Note: the PDK is modified. The flow below ran on IHP SG13G2 with a modified .lib file, in which the cells' delays, pin capacitances and power were randomly rescaled. The results are therefore not those of the original IHP SG13G2. The other PDK files (.lef, .gds, wire RC) are unchanged.

<file path="src/rtl/uart_pkg.sv">
// Shared types and defaults for the UART transmit path and its requester arbiter.
package uart_pkg;

  localparam int DATA_WIDTH  = 8;
  localparam int MAX_PKT_LEN = 64;

  typedef enum logic [1:0] {
    ARB_IDLE   = 2'd0,
    ARB_HEADER = 2'd1,
    ARB_XFER   = 2'd2
  } arb_state_t;

endpackage

</file>
<file path="src/rtl/uart_tx_arbiter_rr_picker.sv">
// Combinational round-robin pick: first set request searching upward from last_gnt+1.
module rr_picker #(
  parameter int NUM_REQ = 4,
  parameter int IDX_W   = $clog2(NUM_REQ)
) (
  input  logic [NUM_REQ-1:0] req,
  input  logic [IDX_W-1:0]   last_gnt,
  output logic [NUM_REQ-1:0] gnt_oh,
  output logic [IDX_W-1:0]   gnt_idx,
  output logic               req_any
);

  function automatic logic [IDX_W-1:0] wrap_idx(input int v);
    return IDX_W'(v % NUM_REQ);
  endfunction

  always_comb begin
    gnt_oh  = '0;
    gnt_idx = '0;
    req_any = 1'b0;
    // Offsets 1..NUM_REQ so the previous owner is considered last.
    for (int i = 1; i <= NUM_REQ; i++) begin
      if (!req_any && req[wrap_idx(int'(last_gnt) + i)]) begin
        req_any = 1'b1;
        gnt_idx = wrap_idx(int'(last_gnt) + i);
        gnt_oh[wrap_idx(int'(last_gnt) + i)] = 1'b1;
      end
    end
  end

endmodule

</file>
<file path="src/rtl/uart_tx_arbiter.sv">
// Packet-granular round-robin arbiter sharing one UART TX byte interface among NUM_REQ requesters.
// Optional per-grant index header byte is compiled in with UART_ARB_HEADER_EN.
module uart_tx_arbiter #(
  parameter int NUM_REQ     = 4,
  parameter int DATA_WIDTH  = uart_pkg::DATA_WIDTH,
  parameter int MAX_PKT_LEN = uart_pkg::MAX_PKT_LEN
) (
  input  logic                          clk,
  input  logic                          rst_n,
  input  logic [NUM_REQ-1:0]            req_valid_i,
  input  logic [NUM_REQ*DATA_WIDTH-1:0] req_data_i,
  input  logic [NUM_REQ-1:0]            req_last_i,
  output logic [NUM_REQ-1:0]            req_ready_o,
  output logic                          tx_valid_o,
  output logic [DATA_WIDTH-1:0]         tx_data_o,
  input  logic                          tx_ready_i,
  output logic [NUM_REQ-1:0]            grant_o,
  output logic                          busy_o,
  output logic                          trunc_o
);
  import uart_pkg::*;

  localparam int IDX_W = $clog2(NUM_REQ);
  localparam int CNT_W = $clog2(MAX_PKT_LEN + 1);

  arb_state_t         state, nxt_state;
  logic [IDX_W-1:0]   gnt_idx, last_gnt, pick_idx;
  logic [NUM_REQ-1:0] gnt_oh, pick_oh;
  logic               pick_any;
  logic [CNT_W-1:0]   beat_cnt, cnt_inc;
  logic               beat, at_limit, release_pkt;

  rr_picker #(.NUM_REQ(NUM_REQ), .IDX_W(IDX_W)) u_picker (
    .req      (req_valid_i),
    .last_gnt (last_gnt),
    .gnt_oh   (pick_oh),
    .gnt_idx  (pick_idx),
    .req_any  (pick_any)
  );

  assign cnt_inc = beat_cnt + CNT_W'(1);
  assign busy_o  = (state != ARB_IDLE);
  assign grant_o = busy_o ? gnt_oh : '0;

  always_comb begin
    nxt_state   = state;
    tx_valid_o  = 1'b0;
    tx_data_o   = '0;
    req_ready_o = '0;
    beat        = 1'b0;
    at_limit    = 1'b0;
    release_pkt = 1'b0;
    trunc_o     = 1'b0;
    case (state)
      ARB_IDLE: begin
        if (pick_any) begin
`ifdef UART_ARB_HEADER_EN
          nxt_state = ARB_HEADER;
`else
          nxt_state = ARB_XFER;
`endif
        end
      end
      ARB_HEADER: begin
`ifdef UART_ARB_HEADER_EN
        tx_valid_o = 1'b1;
        tx_data_o  = DATA_WIDTH'(gnt_idx);
        if (tx_ready_i) nxt_state = ARB_XFER;
`else
        nxt_state = ARB_IDLE;
`endif
      end
      ARB_XFER: begin
        tx_valid_o           = req_valid_i[gnt_idx];
        tx_data_o            = req_data_i[int'(gnt_idx)*DATA_WIDTH +: DATA_WIDTH];
        req_ready_o[gnt_idx] = tx_ready_i;
        beat                 = req_valid_i[gnt_idx] && tx_ready_i;
        at_limit             = beat && (cnt_inc == CNT_W'(MAX_PKT_LEN));
        release_pkt          = beat && (req_last_i[gnt_idx] || at_limit);
        // A limit hit that coincides with last is an ordinary end of packet.
        trunc_o              = at_limit && !req_last_i[gnt_idx];
        if (release_pkt) nxt_state = ARB_IDLE;
      end
      default: nxt_state = ARB_IDLE;
    endcase
  end

  always_ff @(posedge clk or negedge rst_n) begin
    if (!rst_n) begin
      state    <= ARB_IDLE;
      gnt_idx  <= '0;
      gnt_oh   <= '0;
      last_gnt <= IDX_W'(NUM_REQ - 1);
      beat_cnt <= '0;
    end else begin
      state <= nxt_state;
      if (state == ARB_IDLE && pick_any) begin
        gnt_idx <= pick_idx;
        gnt_oh  <= pick_oh;
      end
      if (release_pkt) begin
        last_gnt <= gnt_idx;
        beat_cnt <= '0;
      end else if (beat) begin
        beat_cnt <= cnt_inc;
      end
    end
  end

endmodule

</file>
<file path="config.mk">
export PLATFORM = ihp-sg13g2
export DESIGN_NAME = uart_tx_arbiter
export DESIGN_NICKNAME = d
export VERILOG_FILES = /design/src/rtl/uart_pkg.sv /design/src/rtl/uart_tx_arbiter_rr_picker.sv /design/src/rtl/uart_tx_arbiter.sv
export SDC_FILE = /design/constraint.sdc
export NUM_CORES = 1
export LEC_CHECK = 0
export BUFFER_PORTS_ARGS = -buffer_cell sg13g2_buf_2
export CORE_UTILIZATION = 44
export DETAILED_ROUTE_END_ITERATION = 10
export LIB_FILES = /design/modified/sg13g2_stdcell_typ_1p20V_25C.lib
export PLACE_DENSITY = 0.82
export SKIP_LAST_GASP = 1
export SYNTH_ARGS = -nofsm -noshare
export SYNTH_HDL_FRONTEND = slang
export SYNTH_SLANG_ARGS = --single-unit
export TNS_END_PERCENT = 30
</file>
<file path="constraint.sdc">
create_clock -name clk -period 1.2 [get_ports clk]
set_clock_uncertainty 0.05 [all_clocks]
set_input_delay 0.06 -clock clk [delete_from_list [all_inputs] [get_ports clk]]
set_output_delay 0.06 -clock clk [all_outputs]
set_load 0.01 [all_outputs]
</file>
<file path="ihp-sg13g2_excerpts/config.mk">
# Some lines of ihp-sg13g2/config.mk
# The design's config.mk overrides what is set with ?=.
export DONT_USE_CELLS += \
sg13g2_lgcp_1 \
sg13g2_sighold \
sg13g2_slgcp_1 \
sg13g2_dfrbp_2
export MIN_ROUTING_LAYER    ?= Metal2
export MAX_ROUTING_LAYER    ?= Metal5
</file>
<file path="ihp-sg13g2_excerpts/tech.lef">
# Some lines of ihp-sg13g2/lef/sg13g2_tech.lef
LAYER Metal1
  TYPE ROUTING ;
  DIRECTION HORIZONTAL ;
  PITCH 0.42 ;
  WIDTH 0.16 ;
END Metal1
LAYER Metal2
  TYPE ROUTING ;
  DIRECTION VERTICAL ;
  PITCH 0.48 ;
  WIDTH 0.20 ;
END Metal2
LAYER Metal3
  TYPE ROUTING ;
  DIRECTION HORIZONTAL ;
  PITCH 0.42 ;
  WIDTH 0.20 ;
END Metal3
LAYER Metal4
  TYPE ROUTING ;
  DIRECTION VERTICAL ;
  PITCH 0.48 ;
  WIDTH 0.20 ;
END Metal4
LAYER Metal5
  TYPE ROUTING ;
  DIRECTION HORIZONTAL ;
  PITCH 0.42 ;
  WIDTH 0.20 ;
END Metal5
# Some lines of ihp-sg13g2/lef/sg13g2_stdcell.lef
SITE CoreSite
  CLASS CORE ;
  SIZE 0.48 BY 3.78 ;
END CoreSite
</file>
<file path="ihp-sg13g2_excerpts/setRC.tcl">
# Some lines of ihp-sg13g2/setRC.tcl
# kohm/um and pF/um, for estimates until the routed wires are extracted.
set_layer_rc -layer Metal2 -resistance 2.53519E-03 -capacitance 1.69121E-04
set_layer_rc -layer Metal3 -resistance 1.54329E-03 -capacitance 1.82832E-04
set_layer_rc -layer Metal4 -resistance 6.31424E-04 -capacitance 1.66454E-04
set_layer_rc -layer Metal5 -resistance 6.84051E-04 -capacitance 8.57431E-05
set_wire_rc -signal -resistance 2.07259E-03 -capacitance 1.73072E-04
set_wire_rc -clock -resistance 2.48603E-03 -capacitance 1.44812E-04
</file>
<file path="ihp-sg13g2_excerpts/modified/cells.lib">
/* modified .lib: these are not the original PDK's values */
/* An excerpt, not the whole library; the values are the modified ones that the flow read. Cells:
   for some kinds of gate, the type with the most instances after synthesis of run 1. Some cells of
   the worst setup path after synthesis of run 1 are included. Delay tables are given for some arcs
   of that path, cut to the rows and columns near its slews and loads. Where several tables fit an
   arc's edges, the slowest sets its delay; tables that set no delay on this path are left out. The
   other tables are samples, cut to their first index points. Everything else is left out. */
/* /design/modified/sg13g2_stdcell_typ_1p20V_25C.lib (modified) */
library (sg13g2_stdcell_typ_1p20V_25C) {
  delay_model : table_lookup;
  capacitive_load_unit (1,pf);
  leakage_power_unit : "1pW";
  time_unit : "1ns";
  voltage_unit : "1V";
  nom_voltage : 1.2;
  power_lut_template (POWER_7x7ds1) {
    variable_1 : input_transition_time;
    variable_2 : total_output_net_capacitance;
  }
  lu_table_template (TIMING_DELAY_7x7ds1) {
    variable_1 : input_net_transition;
    variable_2 : total_output_net_capacitance;
  }
  power_lut_template (passive_POWER_7x1ds1) {
    variable_1 : input_transition_time;
  }
  cell (sg13g2_a21oi_1) {
    area : 9.072;
    cell_leakage_power : 74.41;
    pin (Y) {
      direction : "output";
      function : "!((A1*A2)+B1)";
      timing () {
        related_pin : "A1";
        timing_sense : negative_unate;
        timing_type : combinational;
        cell_rise (TIMING_DELAY_7x7ds1) {
          index_1 ("0.0186, 0.0966, 0.174");
          index_2 ("0.001, 0.0234");
          values ( \
            "0.0408119, 0.155472", \
            "0.0632036, 0.183711", \
            "0.0754608, 0.207453" \
          );
        }
      }
    }
    pin (A1) {
      direction : "input";
      capacitance : 0.00298378;
      rise_capacitance : 0.00295606;
      fall_capacitance : 0.0030115;
    }
    pin (A2) {
      direction : "input";
      capacitance : 0.003019;
      rise_capacitance : 0.00306486;
      fall_capacitance : 0.00297313;
    }
    pin (B1) {
      direction : "input";
      capacitance : 0.00284951;
      rise_capacitance : 0.00291931;
      fall_capacitance : 0.00277971;
    }
  }
  cell (sg13g2_and2_1) {
    area : 9.072;
    cell_leakage_power : 96.327;
    pin (X) {
      direction : "output";
      function : "(A*B)";
      timing () {
        related_pin : "A";
        timing_sense : positive_unate;
        timing_type : combinational;
        cell_rise (TIMING_DELAY_7x7ds1) {
          index_1 ("0.0186, 0.0966");
          index_2 ("0.001, 0.0234");
          values ( \
            "0.0709383, 0.144538", \
            "0.105381, 0.180022" \
          );
        }
      }
    }
    pin (A) {
      direction : "input";
      capacitance : 0.00274596;
      rise_capacitance : 0.00274792;
      fall_capacitance : 0.002744;
    }
    pin (B) {
      direction : "input";
      capacitance : 0.00273901;
      rise_capacitance : 0.00279666;
      fall_capacitance : 0.00268136;
    }
  }
  cell (sg13g2_buf_1) {
    area : 7.2576;
    cell_leakage_power : 44.1268;
    pin (X) {
      direction : "output";
      function : "A";
    }
    pin (A) {
      direction : "input";
      capacitance : 0.00244446;
      rise_capacitance : 0.00247615;
      fall_capacitance : 0.00241277;
    }
  }
  cell (sg13g2_buf_4) {
    area : 14.5152;
    pin (X) {
      direction : "output";
      function : "A";
      timing () {
        related_pin : "A";
        timing_sense : positive_unate;
        timing_type : combinational;
        cell_fall (TIMING_DELAY_7x7ds1) {
          index_1 ("0.0966, 0.174, 0.3294");
          index_2 ("0.001, 0.0936");
          values ( \
            "0.090859, 0.1502", \
            "0.113318, 0.174557", \
            "0.145276, 0.210923" \
          );
        }
      }
    }
    pin (A) {
      direction : "input";
      capacitance : 0.00399832;
      rise_capacitance : 0.00416794;
      fall_capacitance : 0.00382872;
    }
  }
  cell (sg13g2_dfrbpq_1) {
    area : 48.9888;
    cell_leakage_power : 352.256;
    pin (Q) {
      direction : "output";
      function : "IQ";
      timing () {
        related_pin : "CLK";
        timing_sense : non_unate;
        timing_type : rising_edge;
        cell_fall (TIMING_DELAY_7x7ds1) {
          index_1 ("0.0186, 0.0966");
          index_2 ("0.001, 0.0234");
          values ( \
            "0.143485, 0.19448", \
            "0.178461, 0.229573" \
          );
        }
      }
    }
    pin (CLK) {
      direction : "input";
      capacitance : 0.00288047;
      rise_capacitance : 0.00308812;
      fall_capacitance : 0.0026382;
      internal_power () {
        rise_power (passive_POWER_7x1ds1) {
          index_1 ("0.0186, 0.0966, 0.174");
          values ( \
            "0.0079537, 0.00767556, 0.00769457" \
          );
        }
      }
    }
    pin (D) {
      direction : "input";
      capacitance : 0.0014764;
      rise_capacitance : 0.00146591;
      fall_capacitance : 0.00148691;
    }
    pin (RESET_B) {
      direction : "input";
      capacitance : 0.00529013;
      rise_capacitance : 0.00530045;
      fall_capacitance : 0.00528152;
    }
    ff (IQ,IQN) {
      clear : "RESET_B'";
      clocked_on : "CLK";
      next_state : "D";
    }
  }
  cell (sg13g2_inv_1) {
    area : 5.4432;
    cell_leakage_power : 46.6224;
    pin (Y) {
      direction : "output";
      function : "!(A)";
      timing () {
        related_pin : "A";
        timing_sense : negative_unate;
        timing_type : combinational;
        cell_rise (TIMING_DELAY_7x7ds1) {
          index_1 ("0.0186, 0.0966, 0.174");
          index_2 ("0.001, 0.0234, 0.039");
          values ( \
            "0.0180969, 0.0747093, 0.112761", \
            "0.0350534, 0.112094, 0.151661", \
            "0.0435242, 0.141706, 0.185889" \
          );
        }
      }
    }
    pin (A) {
      direction : "input";
      capacitance : 0.00332624;
      rise_capacitance : 0.00338627;
      fall_capacitance : 0.00326622;
    }
  }
  cell (sg13g2_mux2_1) {
    area : 18.144;
    pin (X) {
      direction : "output";
      function : "(!S*A0)+(S*A1)";
      timing () {
        related_pin : "S";
        timing_sense : negative_unate;
        timing_type : combinational;
        when : "(A0 * !A1)";
        cell_rise (TIMING_DELAY_7x7ds1) {
          index_1 ("0.0186, 0.0966");
          index_2 ("0.001, 0.0234, 0.039");
          values ( \
            "0.152542, 0.243941, 0.301603", \
            "0.196499, 0.288036, 0.345716" \
          );
        }
      }
    }
    pin (A0) {
      direction : "input";
      capacitance : 0.00289177;
      rise_capacitance : 0.00293593;
      fall_capacitance : 0.0028476;
    }
    pin (A1) {
      direction : "input";
      capacitance : 0.00299999;
      rise_capacitance : 0.00304398;
      fall_capacitance : 0.00295601;
    }
    pin (S) {
      direction : "input";
      capacitance : 0.00525232;
      rise_capacitance : 0.00530045;
      fall_capacitance : 0.00520419;
    }
  }
  cell (sg13g2_mux4_1) {
    area : 38.1024;
    cell_leakage_power : 330.132;
    pin (X) {
      direction : "output";
      function : "(A0*(!S0*!S1))+(A1*(S0*!S1))+(A2*(!S0*S1))+(A3*(S0*S1))";
      timing () {
        related_pin : "S0";
        timing_sense : negative_unate;
        timing_type : combinational;
        when : "(A2 * !A3 * S1)";
        cell_rise (TIMING_DELAY_7x7ds1) {
          index_1 ("0.0186, 0.0966");
          index_2 ("0.001, 0.0234");
          values ( \
            "0.232028, 0.338451", \
            "0.281266, 0.388118" \
          );
        }
      }
      internal_power () {
        related_pin : "S1";
        rise_power (POWER_7x7ds1) {
          index_1 ("0.0186, 0.0966");
          index_2 ("0.001, 0.0234");
          values ( \
            "0.00788266, 0.00819981", \
            "0.00819366, 0.00857781" \
          );
        }
      }
    }
    pin (A0) {
      direction : "input";
      capacitance : 0.0028937;
      rise_capacitance : 0.00293892;
      fall_capacitance : 0.00284848;
    }
    pin (A1) {
      direction : "input";
      capacitance : 0.00287013;
      rise_capacitance : 0.00291257;
      fall_capacitance : 0.0028277;
    }
    pin (A2) {
      direction : "input";
      capacitance : 0.00289229;
      rise_capacitance : 0.00293571;
      fall_capacitance : 0.00284887;
    }
    pin (A3) {
      direction : "input";
      capacitance : 0.00295652;
      rise_capacitance : 0.00299873;
      fall_capacitance : 0.00291431;
    }
    pin (S0) {
      direction : "input";
      capacitance : 0.00857873;
      rise_capacitance : 0.0102239;
      fall_capacitance : 0.00693358;
    }
    pin (S1) {
      direction : "input";
      capacitance : 0.00521877;
      rise_capacitance : 0.00527623;
      fall_capacitance : 0.00516131;
    }
  }
  cell (sg13g2_nand2b_1) {
    area : 9.072;
    cell_leakage_power : 70.7399;
    pin (Y) {
      direction : "output";
      function : "!(!A_N*B)";
    }
    pin (A_N) {
      direction : "input";
      capacitance : 0.00282515;
      rise_capacitance : 0.00286285;
      fall_capacitance : 0.00278745;
    }
    pin (B) {
      direction : "input";
      capacitance : 0.00381197;
      rise_capacitance : 0.00396107;
      fall_capacitance : 0.00366287;
    }
  }
  cell (sg13g2_nand3_1) {
    area : 9.072;
    pin (Y) {
      direction : "output";
      function : "!(A*B*C)";
      timing () {
        related_pin : "C";
        timing_sense : negative_unate;
        timing_type : combinational;
        cell_fall (TIMING_DELAY_7x7ds1) {
          index_1 ("0.0186, 0.0966");
          index_2 ("0.001, 0.0234");
          values ( \
            "0.0891557, 0.30032", \
            "0.129313, 0.34907" \
          );
        }
      }
    }
    pin (A) {
      direction : "input";
      capacitance : 0.00362851;
      rise_capacitance : 0.00367383;
      fall_capacitance : 0.00358319;
    }
    pin (B) {
      direction : "input";
      capacitance : 0.00379196;
      rise_capacitance : 0.00392479;
      fall_capacitance : 0.00365913;
    }
    pin (C) {
      direction : "input";
      capacitance : 0.00375375;
      rise_capacitance : 0.00390632;
      fall_capacitance : 0.00360119;
    }
  }
  cell (sg13g2_nor2_1) {
    area : 7.2576;
    cell_leakage_power : 64.6803;
    pin (Y) {
      direction : "output";
      function : "!(A+B)";
      timing () {
        related_pin : "A";
        timing_sense : negative_unate;
        timing_type : combinational;
        cell_rise (TIMING_DELAY_7x7ds1) {
          index_1 ("0.0186, 0.0966, 0.174");
          index_2 ("0.001, 0.0234, 0.039");
          values ( \
            "0.0385921, 0.159084, 0.24168", \
            "0.0603618, 0.187717, 0.270591", \
            "0.0721906, 0.2127, 0.296632" \
          );
        }
      }
    }
    pin (A) {
      direction : "input";
      capacitance : 0.00328393;
      rise_capacitance : 0.00325315;
      fall_capacitance : 0.00331471;
    }
    pin (B) {
      direction : "input";
      capacitance : 0.00315258;
      rise_capacitance : 0.00323219;
      fall_capacitance : 0.00307297;
    }
  }
  cell (sg13g2_o21ai_1) {
    area : 9.072;
    cell_leakage_power : 67.1192;
    pin (Y) {
      direction : "output";
      function : "!((A1+A2)*B1)";
      timing () {
        related_pin : "A1";
        timing_sense : negative_unate;
        timing_type : combinational;
        cell_rise (TIMING_DELAY_7x7ds1) {
          index_1 ("0.0186, 0.0966, 0.174");
          index_2 ("0.001, 0.0234");
          values ( \
            "0.082215, 0.275061", \
            "0.117278, 0.314919", \
            "0.140077, 0.349031" \
          );
        }
      }
      internal_power () {
        related_pin : "B1";
        rise_power (POWER_7x7ds1) {
          index_1 ("0.0186, 0.0966");
          index_2 ("0.001, 0.0234");
          values ( \
            "0.00155353, 0.00202463", \
            "0.00141284, 0.00180812" \
          );
        }
      }
    }
    pin (A1) {
      direction : "input";
      capacitance : 0.00370871;
      rise_capacitance : 0.0038106;
      fall_capacitance : 0.00360681;
    }
    pin (A2) {
      direction : "input";
      capacitance : 0.00367466;
      rise_capacitance : 0.00388029;
      fall_capacitance : 0.00346903;
    }
    pin (B1) {
      direction : "input";
      capacitance : 0.00353059;
      rise_capacitance : 0.00362958;
      fall_capacitance : 0.0034316;
    }
  }
  cell (sg13g2_or2_1) {
    area : 9.072;
    cell_leakage_power : 43.6601;
    pin (X) {
      direction : "output";
      function : "(A+B)";
      timing () {
        related_pin : "A";
        timing_sense : positive_unate;
        timing_type : combinational;
        cell_fall (TIMING_DELAY_7x7ds1) {
          index_1 ("0.0186, 0.0966");
          index_2 ("0.001, 0.0234, 0.039");
          values ( \
            "0.120547, 0.204589, 0.251425", \
            "0.158714, 0.243825, 0.290703" \
          );
        }
      }
    }
    pin (A) {
      direction : "input";
      capacitance : 0.0029625;
      rise_capacitance : 0.00295116;
      fall_capacitance : 0.00297383;
    }
    pin (B) {
      direction : "input";
      capacitance : 0.00275654;
      rise_capacitance : 0.00281875;
      fall_capacitance : 0.00269432;
    }
  }
}
</file>
(results with the modified .lib)
# Cells and area after synthesis of run 1, for the excerpt's cell types
[synth_cell_usage]
columns = ["cell", "n", "area_um2"]
rows = [
  ["o21ai_1", 23, 208.7],
  ["and2_1", 18, 163.3],
  ["dfrbpq_1", 16, 783.8],
  ["nor2_1", 13, 94.3],
  ["mux4_1", 10, 381.0],
  ["inv_1", 10, 54.4],
  ["a21oi_1", 6, 54.4],
  ["buf_1", 6, 43.5],
  ["nand2b_1", 5, 45.4],
  ["nand3_1", 4, 36.3],
  ["or2_1", 3, 27.2],
  ["mux2_1", 2, 36.3],
  ["buf_4", 1, 14.5],
  ["types not in the excerpt (11)", 26, 290.3],
  ["total", 143, 2233.5],
]

# Cell delays on the worst setup path before layout of run 1
# No wires, ideal clock.
[synth_launch]
kind = "register to register"
launch_clock_arrival_ns = 0.0000
[synth_arcs]
columns = ["cell", "pins", "edges", "in_slew_ns", "fanout", "load_pF", "arc_delay_ns", "out_arrival_ns"]
rows = [
  ["dfrbpq_1", "CLK to Q", "rise to fall", 0.0000, 1, 0.0181, 0.1741, 0.1741],
  ["buf_16", "A to X", "fall to fall", 0.0591, 6, 0.0353, 0.0805, 0.2546],
  ["mux4_1", "S0 to X", "fall to rise", 0.0218, 2, 0.0067, 0.2611, 0.5157],
  ["nand3_1", "C to Y", "rise to fall", 0.0652, 1, 0.0038, 0.1405, 0.6562],
  ["buf_4", "A to X", "fall to fall", 0.0992, 9, 0.0309, 0.1108, 0.7670],
  ["or2_1", "A to X", "fall to fall", 0.0368, 3, 0.0132, 0.1752, 0.9422],
  ["mux2_1", "S to X", "fall to rise", 0.0748, 1, 0.0015, 0.1861, 1.1283],
]
[synth_path_end]
arrival_time_ns = 1.1283
required_time_ns = 1.0360
path_slack_ns = -0.0923

(results with the modified .lib)
==> results.md, run 1 <==
- Outcome: complete, but fails checks
- Failing checks: negative setup slack
- DRT antenna net count: 0
- Worst Max-Slew Pin Slew: 0.1894 ns
- Pint: 1.757 mW
- Arr. time, crit path: 1.30 ns
- Max_cap viols: 0
- CP Class: reg2reg
- XOR/XNOR share of the synthesized area: 0%
- # port buffers: 61
- Tap Cells: 0
- Yosys reg bits: 16
- Required @ worst endpoint: 1.20 ns
- RSZ-0062 raised after global routing: true
- Clock-pin slew on the worst setup and hold paths: 0.03 ns
- Clock buffer depth: 2
- Post-route minimum period: 1.298 ns
- Seq/Total Area, Yosys: 35.09%
- Final hold vios: 0
- Sequential share of power: 29.7%
- Commonest non-fill, non-tap cells in the layout: buf_2, buf_1, o21ai_1
- Final core occ: 63.42%
- Final max-slew violation count: 0
- Share of cells above drive strength 1: 32.62%
- Psw: 913.6 µW
- Clock power share: 12.8%
- TritonCTS Buffers: 5
- HPWL Detailed: 4.780 mm
- Mapped Cells: 143
- Largest fanout on the critical path: 3
- H-tree depth: 2
- Setup WS post-layout: -0.09790 ns
- Crit. End Element: flip-flop
- Root buf cell: buf_4
- Leakage dissipation: 63.98 nW
- Total core area: 0.004801 mm²
- Layout Nets: 275
- GP Congestion: 0.4897
- Die span in x: 106.2 µm
- Main combinational cell family by area after synthesis: simple AND/OR/NAND/NOR gates
- Gr usage total: 7.470%
- Vias: 1306
- Wirelength, routed: 5.818 mm
- Compound-cell area share of the yosys netlist: 13.48%
- FILL cells: 261
- Yosys top cell area share: 35.09%
- Syn-to-layout area delta: 36.31%
- Power per standard cell area: 877.3 mW/mm²
- Max-fanout violation count: 0
- Drt drc: 0
- CP startpoint: gnt_idx[0]
- Top post-synthesis cells by area: dfrbpq_1, mux4_1, o21ai_1
- Design Power: 2.671 mW
- Comb pwr share: 57.5%
- Commonest non-fill, non-tap cell in the layout: buf_2
- Final period utilization: 108.2%
- Setup Viol. Count Final: 18
- Die height: 106.2 µm
- VDD IR max: 7010 µV
- # clock sinks: 16
- Sw Ratio: 34.21%
- Worst rel slew slack: 92.45%
- N_diodes: 0
- Worst setup SP type: flip-flop
- Remaining Overflow, GRT: 0
- Post-synthesis mux area share: 18.68%
- Vias per std cell: 5.605
- I/O Pins: 62
- RR Startpoint: gnt_idx[0]
- Starting density of the core: 46.52%
- Vias in the first global route: 1321
- DRT Pass-1 Iters: 4
- Mapped Nets: 186
- Post-route setup TNS: -0.7657 ns
- CTS tree: built
- Syn_area_per_cell: 15.62 µm²
- Hold Path Class: in2async
- Simple-gate portion of the synthesized area: 24.86%
- 1st-iter DRT viols: 100
- Syn Std Cell Area: 0.002234 mm²
- Clock latency on the worst-skew pair: 0.17 ns
- Post-synth cell types: 24
- FMAX: 0.7705 GHz
- DR WL/cell: 24.97 µm
- YS warnings: 1
- Largest net degree at the start of global routing: 9
- Wire length of the first global-routing pass: 8.978 mm
- # rows: 18
- DIE AREA: 0.01129 mm²
- Largest area contributor in the netlist: dfrbpq_1
- Initial antenna violation count: 0
[repair_timing]
| item | in CTS | in global routing |
|---|---|---|
| resized for setup | 4 | 2 |
| setup buffers | 6 | 0 |
| cloned | 0 | 0 |
| pin swaps | 3 | 4 |
| hold buffers | 0 | 0 |
| endpoints found under the setup margin | 16 | 19 |
[cells in the mapped netlist]
library cell,number
o21ai_1,23
and2_1,18
dfrbpq_1,16
nor2_1,13
inv_1,10
mux4_1,10
a21oi_1,6
buf_1,6
nor3_1,6
nand2_1,5
nand2b_1,5
nand3_1,4
nor2b_1,4
or2_1,3
buf_2,2
mux2_1,2
nand3b_1,2
nand4_1,2
a21o_1,1
a221oi_1,1
a22oi_1,1
and4_1,1
buf_16,1
buf_4,1
[path summary, 6_finish.rpt]
check / end / slack, ns / cells after the start
max in group asynchronous: beat_cnt[0] / 0.82 / 2
worst max-delay path: last_gnt[0] / -0.1 / 5
worst min register to register: gnt_oh[0] / 0.24 / 2
min in group clk: gnt_oh[0] / 0.19 / 4
worst max register to register: last_gnt[0] / -0.1 / 5
worst min-delay path: gnt_idx[0] / 0.04 / 1
[power by group through the flow]
stage	registers (mW)	logic [mW]	clock network, mW
6_report	0.794	1.54	0.342
5_1_grt	0.811	1.66	0.375
3_5_place_dp	0.799	1.45	0
3_3_place_gp	0.794	1.43	0
4_1_cts	0.792	1.55	0.346
2_1_floorplan	0.757	1.04	0
[worst max-delay path, cell delays in order, from the launching register on]
cell      delay, ns
dfrbpq_2       0.18
mux4_1         0.29
nand3_1        0.18
buf_1          0.10
or2_1          0.18
mux2_1         0.21
[kinds of logic (layout without fill, tap and decap cells)]
kind of cell	count (synthesis)	after routing
buffers and inverters	20	110
AOI/OAI and AO/OA	32	32
and+or+nand+nor	63	63
DFF	16	16
muxes	12	12
[through the flow]
| stage | worst slack (ns) | instances | hold WS, ns | instance area [µm²] |
|---|---|---|---|---|
| 6_report | -0.09790 | 233 | 0.03876 | 3045 |
| 5_1_grt | -0.1670 | 233 | 0.03385 | 3045 |
| 4_1_cts | -0.1569 | 234 | 0.03497 | 3061 |
| 3_5_place_dp | -0.1080 | 221 | 0.2104 | 2889 |
| 3_3_place_gp | -0.01656 | 221 | 0.2081 | 2889 |
| 2_1_floorplan | -0.06393 | 143 | 0.1002 | 2235 |
[routing by layer]
metal	vias up	track usage [%]	routed length, µm
Metal1	705	-	-
Metal5	-	0	7
Metal4	2	0	111
Metal2	572	22.62	3861
Metal3	27	9.001	1839
[area by class of cell]
class	count	area (µm²)	area share (%)
inverters	10	54.43	1.788
clock buffers	8	94.35	3.099
flip-flops and latches	16	785.6	25.80
multi-input cells	107	1277	41.95
repair buffers	92	832.8	27.35
[state kept, by name, indices dropped and copies added, names as in the netlist]
name	cells
state	1
last_gnt	2
gnt_idx	2
gnt_oh	4
beat_cnt	7
Power figures use the tool's default switching activity.
==> run 2, diff against run 1 <==
--- a/config.mk
+++ b/config.mk
@@ -10,6 +10,7 @@
 export DETAILED_ROUTE_END_ITERATION = 10
 export LIB_FILES = /design/modified/sg13g2_stdcell_typ_1p20V_25C.lib
 export PLACE_DENSITY = 0.82
+export SETUP_SLACK_MARGIN = 0.05
 export SKIP_LAST_GASP = 1
 export SYNTH_ARGS = -nofsm -noshare
 export SYNTH_HDL_FRONTEND = slang
(results with the modified .lib)
==> results.md, run 2 (synthesis results as in run 1) <==
- Outcome: complete, but fails checks
- Failing checks: negative setup slack
- Final max-slew violation count: 0 (unchanged)
- Initial antenna violation count: 0 (unchanged)
- Total core area: 0.004801 mm² (unchanged)
- Final std cells w/o fill: 239 (+2.6%)
- Hold Path Class: in2async
- # port buffers: 61 (unchanged)
- Setup WS post-layout: -0.1703 ns (-0.07235 ns)
- DIE AREA: 0.01129 mm² (unchanged)
- # clock sinks: 16 (unchanged)
- Final core occ: 64.13% (+0.72 points)
- Worst setup SP type: flip-flop
- Clock-pin slew on the worst setup and hold paths: 0.03 ns (about the same)
- Worst Max-Slew Pin Slew: 0.2160 ns (+0.02654 ns)
- CTS tree: built
- CP Cell Sequence: mux4_1 > nand3_1 > buf_1 > or2_1 > buf_4 > nor2_2 > buf_2
- Vias: 1384 (+6.0%)
- HPWL Detailed: 4.747 mm (-0.69%)
- GR Layer Usage Metal3: 9.298% (+0.30 points)
- Cell count after placement: 224 (+1.4%)
- Metal4 Usage GRT: 0.2616% (+0.26 points)
- Number of flip-flops under the largest register name: 7 (unchanged)
- CP Class: reg2out
- Most flops, register: beat_cnt
- Wire length of the first global-routing pass: 9.093 mm (+1.3%)
- Regs by FF count: beat_cnt x7, gnt_oh x4
- Vias in the first global route: 1359 (+2.9%)
- Share of cells above drive strength 1: 30.96% (-1.7 points)
- Max_cap viols: 0 (unchanged)
- CP bufs+invs: 3 (+2)
- FF-to-FF path depth: 8 (+3)
- Final Instance Area: 0.003079 mm² (+1.1%)
- Final hold vios: 0 (unchanged)
- N_diodes: 0 (unchanged)
- Hold slack: 0.03139 ns (-0.007372 ns)
- CP max stage cell: mux4_1
- Layout Nets: 281 (+2.2%)
- Die height: 106.2 µm (unchanged)
- Post-route setup TNS: -1.213 ns (-0.4471 ns)
- GP Congestion: 0.5046 (+3.0%)
- Worst path depth: 7 (+2)
- Drt drc: 0 (unchanged)
- Commonest non-fill, non-tap cells in the layout: buf_2, buf_1, o21ai_1
- RSZ-0062 raised after global routing: true
- Largest net degree at the start of global routing: 9 (unchanged)
- Final period utilization: 114.2% (+6.0 points)
- H-tree depth: 2 (unchanged)
- Leakage dissipation: 63.77 nW (-0.34%)
- Grt Metal2 use: 22.28% (-0.35 points)
- Largest fanout on the critical path: 2 (-1)
- Commonest non-fill, non-tap cell in the layout: buf_2
- Reg-to-reg slack, setup: -0.15 ns (-0.05 ns)
- Worst rel slew slack: 91.39% (-1.1 points)
- CTS Hold Buffers Added: 0 (unchanged)
- Post-route minimum period: 1.370 ns (+0.07235 ns)
- Crit. End Element: output pin
- Syn-to-layout area delta: 37.86%
- DRT Pass-1 Iters: 4 (unchanged)
- # rows: 18 (unchanged)
- Setup Viol. Count Final: 11 (-7)
- TritonCTS Buffers: 5 (unchanged)
- Remaining Overflow, GRT: 0 (unchanged)
- Required @ worst endpoint: 1.09 ns (-0.11 ns)
- Die span in x: 106.2 µm (unchanged)
- FMAX: 0.7298 GHz (-5.3%)
- Clock buffer depth: 2 (unchanged)
- Wirelength, routed: 5.858 mm (+0.69%)
- Worst slack, placed: -0.04837 ns (+0.05968 ns)
- Largest stage delay, worst path: 0.28 ns (about the same)
- Gr busiest metal: Metal2
- VDD IR max: 8470 µV (+21%)
- Gr usage total: 7.536% (+0.066 points)
- FILL cells: 254 (-2.7%)
- Delay-heaviest family, CP: simple AND/OR/NAND/NOR gates
- Starting density of the core: 46.52% (unchanged)
- Power per standard cell area: 876.3 mW/mm² (-0.10%)
- Arr. time, crit path: 1.26 ns (-0.04 ns)
- I/O Pins: 62 (unchanged)
- Clock latency on the worst-skew pair: 0.17 ns (about the same)
- Root buf cell: buf_4
- DRT antenna net count: 0 (unchanged)
- Max-fanout violation count: 0 (unchanged)
- Vias per std cell: 5.791 (+3.3%)
- DR WL/cell: 24.51 µm (-1.8%)
- Dpl cell area: 0.002894 mm² (+0.19%)
- 1st-iter DRT viols: 137 (+37%)
- Tap Cells: 0 (unchanged)
- Design Power: 2.698 mW (+1.0%)
run 2: area by class of cell:
type / count / area (µm²) / share of cell area (%)
Multi-Input combinational cell: 107 / 1277 / 41.49
Clock buffer: 8 / 94.35 / 3.064
Timing Repair Buffer: 98 / 865.5 / 28.11
Sequential cell: 16 / 787.5 / 25.57
Inverter: 10 / 54.43 / 1.768
run 2: path summary, 6_finish.rpt:
check / from / to
min: rst_n / beat_cnt[5]
max: gnt_idx[0] / trunc_o
min in group clk: req_valid_i[0] / gnt_oh[0]
max in group asynchronous: rst_n / last_gnt[1]
min reg2reg: beat_cnt[6] / beat_cnt[6]
max reg2reg: gnt_idx[0] / beat_cnt[1]
run 2: where the power goes:
group,switching (mW),internal [mW],total (mW)
clock network,0.132,0.204,0.337
registers,0.0977,0.690,0.787
logic,0.709,0.865,1.57
run 2: metal layers:
layer / routed length [µm] / part of all wire (%)
Metal2: 3571 / 61
Metal3: 1980 / 34
Metal5: 0 / 0
Metal4: 307 / 5.2
run 2: repair_timing:
item                       4_1_cts  5_1_grt
setup endpoints to repair       20       16
gates cloned                     0        0
pin swaps                        2        5
gates resized for setup          6        3
setup buffers                    8        3
==> run 3, diff against run 2 <==
--- a/config.mk
+++ b/config.mk
@@ -8,9 +8,11 @@
 export BUFFER_PORTS_ARGS = -buffer_cell sg13g2_buf_2
 export CORE_UTILIZATION = 44
 export DETAILED_ROUTE_END_ITERATION = 10
+export GPL_TIMING_DRIVEN = 0
 export LIB_FILES = /design/modified/sg13g2_stdcell_typ_1p20V_25C.lib
 export PLACE_DENSITY = 0.82
 export SETUP_SLACK_MARGIN = 0.05
+export SKIP_CTS_REPAIR_TIMING = 1
 export SKIP_LAST_GASP = 1
 export SYNTH_ARGS = -nofsm -noshare
 export SYNTH_HDL_FRONTEND = slang
(results with the modified .lib)
==> results.md, run 3 (synthesis results as in run 1) <==
- Outcome: complete, but fails checks
- Failing checks: negative setup slack
- GP Congestion: 0.5088 (+0.83%)
- Most flops, register: beat_cnt
- Starting density of the core: 46.52% (unchanged)
- DR WL Metal4: 157 µm (-49%)
- Die height: 106.2 µm (unchanged)
- Root buf cell: buf_4
- Worst rel slew slack: 91.09% (-0.29 points)
- Regs by FF count: beat_cnt x7, gnt_oh x4
- Cell count after placement: 214 (-4.5%)
- Commonest non-fill, non-tap cells in the layout: buf_2, buf_1, o21ai_1
- Final core occ: 65.99% (+1.9 points)
- Remaining Overflow, GRT: 0 (unchanged)
- Hold slack: 0.09995 ns (+0.06856 ns)
- Wirelength, routed: 6.048 mm (+3.2%)
- Total core area: 0.004801 mm² (unchanged)
- # clock sinks: 16 (unchanged)
- Routed length on Metal3: 2.128 mm (+7.5%)
- # port buffers: 61 (unchanged)
- Worst Max-Slew Pin Slew: 0.2233 ns (+0.007366 ns)
- Final max-slew violation count: 0 (unchanged)
- CP Class: reg2reg
- 1st-iter DRT viols: 93 (-32%)
- Number of flip-flops under the largest register name: 7 (unchanged)
- Storage cell area: 787.5 µm² (unchanged)
- Vias in the first global route: 1318 (-3.0%)
- DR WL/cell: 25.96 µm (+5.9%)
- Final Instance Area: 0.003168 mm² (+2.9%)
- DRT antenna net count: 0 (unchanged)
- # rows: 18 (unchanged)
- DIE AREA: 0.01129 mm² (unchanged)
- Largest fanout on the critical path: 5 (+3)
- N_diodes: 0 (unchanged)
- Vias: 1342 (-3.0%)
- Wire length of the first global-routing pass: 8.913 mm (-2.0%)
- Clock buffer depth: 2 (unchanged)
- Power per standard cell area: 914.0 mW/mm² (+4.3%)
- Final period utilization: 126.4% (+12 points)
- DRT Pass-1 Iters: 4 (unchanged)
- Die span in x: 106.2 µm (unchanged)
- Max-fanout violation count: 0 (unchanged)
- Dpl cell area: 0.002861 mm² (-1.1%)
- Final std cells w/o fill: 233 (-2.5%)
- Crit. End Element: flip-flop
- Hold Path Class: in2reg
- Setup Viol. Count Final: 21 (+10)
- Final hold vios: 0 (unchanged)
- VDD IR max: 6389 µV (-25%)
- Arr. time, crit path: 1.51 ns (+0.25 ns)
- H-tree depth: 2 (unchanged)
- I/O Pins: 62 (unchanged)
- Leakage dissipation: 62.20 nW (-2.5%)
- Required @ worst endpoint: 1.19 ns (+0.10 ns)
- Post-route minimum period: 1.517 ns (+0.1463 ns)
- Reg-to-reg slack, setup: -0.32 ns (-0.17 ns)
- FILL cells: 244 (-3.9%)
- Tap Cells: 0 (unchanged)
- Initial antenna violation count: 0 (unchanged)
- Gr usage total: 7.422% (-0.11 points)
- FMAX: 0.6594 GHz (-9.6%)
- Layout Nets: 275 (-2.1%)
- Largest net degree at the start of global routing: 9 (unchanged)
- Commonest non-fill, non-tap cell in the layout: buf_2
- Setup WS post-layout: -0.3166 ns (-0.1463 ns)
- Vias per std cell: 5.760 (-0.54%)
- Worst setup SP type: flip-flop
- Share of cells above drive strength 1: 33.91% (+2.9 points)
- CTS tree: built
- Drt drc: 0 (unchanged)
- RSZ-0062 raised after global routing: true
- Clock latency on the worst-skew pair: 0.17 ns (about the same)
- Footprint of the multi-input gates: 0.001277 mm² (unchanged)
- Clock-pin slew on the worst setup and hold paths: 0.03 ns (about the same)
- Syn-to-layout area delta: 41.84%
- HPWL Detailed: 4.799 mm (+1.1%)
- Max_cap viols: 0 (unchanged)
- Metal2 wire length: 3.762 mm (+5.3%)
- TritonCTS Buffers: 5 (unchanged)
run 3: cell types whose count changed in the layout (fill, tap and decap cells not counted), sizes merged:
| cell | previous run | this run |
|---|---|---|
| buf | 106 | 99 |
| dlygate4sd3 | 0 | 1 |
run 3: cell type report:
type | instances | share of cell area (%)
multi-input combinational | 107 | 40.32
timing repair buffer | 82 | 24.63
sequential | 16 | 24.86
buffer | 10 | 5.498
clock buffer | 8 | 2.978
inverter | 10 | 1.718
run 3: per-stage QoR:
step	power (mW)	setup slack [ns]	TNS [ns]
2_1_floorplan	1.801	-0.06393	-0.3412
3_5_place_dp	2.310	-0.3113	-2.830
6_report	2.896	-0.3166	-2.916
4_1_cts	2.654	-0.4471	-4.277
5_1_grt	3.068	-0.3962	-4.731
3_3_place_gp	2.223	-0.1625	-1.087
run 3: final timing paths:
kind / startpoint / end / depth (start not counted)
max in group asynchronous: rst_n / beat_cnt[2] / 4
min reg2reg: beat_cnt[6] / beat_cnt[6] / 2
min in group asynchronous: rst_n / last_gnt[0] / 2
max: gnt_idx[0] / beat_cnt[3] / 10
min: req_valid_i[1] / gnt_oh[1] / 3
max reg2reg: gnt_idx[0] / beat_cnt[3] / 10
run 3: worst max-delay path, cell delays in order, from the launching register on:
cell and delay, ns:
dfrbpq_2 0.18, buf_16 0.07, mux4_1 0.27, nand3_1 0.17, buf_4 0.11, buf_8 0.07
or2_1 0.15, buf_8 0.09, buf_1 0.07, buf_2 0.07, o21ai_1 0.08
run 3: power by group:
part           switching, mW  internal, mW  total, mW
Clock                  0.131         0.204      0.335
Combinational          0.755          1.03       1.79
Sequential            0.0815         0.689      0.771
Total                  0.968          1.93       2.90
run 3: per-layer routing:
| layer | global-route usage [%] | vias to the layer above | part of all wire, % |
|---|---|---|---|
| Metal5 | 0 | - | 0 |
| Metal4 | 0.1744 | 0 | 2.6 |
| Metal3 | 9.759 | 33 | 35 |
| Metal2 | 21.23 | 607 | 62 |
| Metal1 | - | 702 | - |
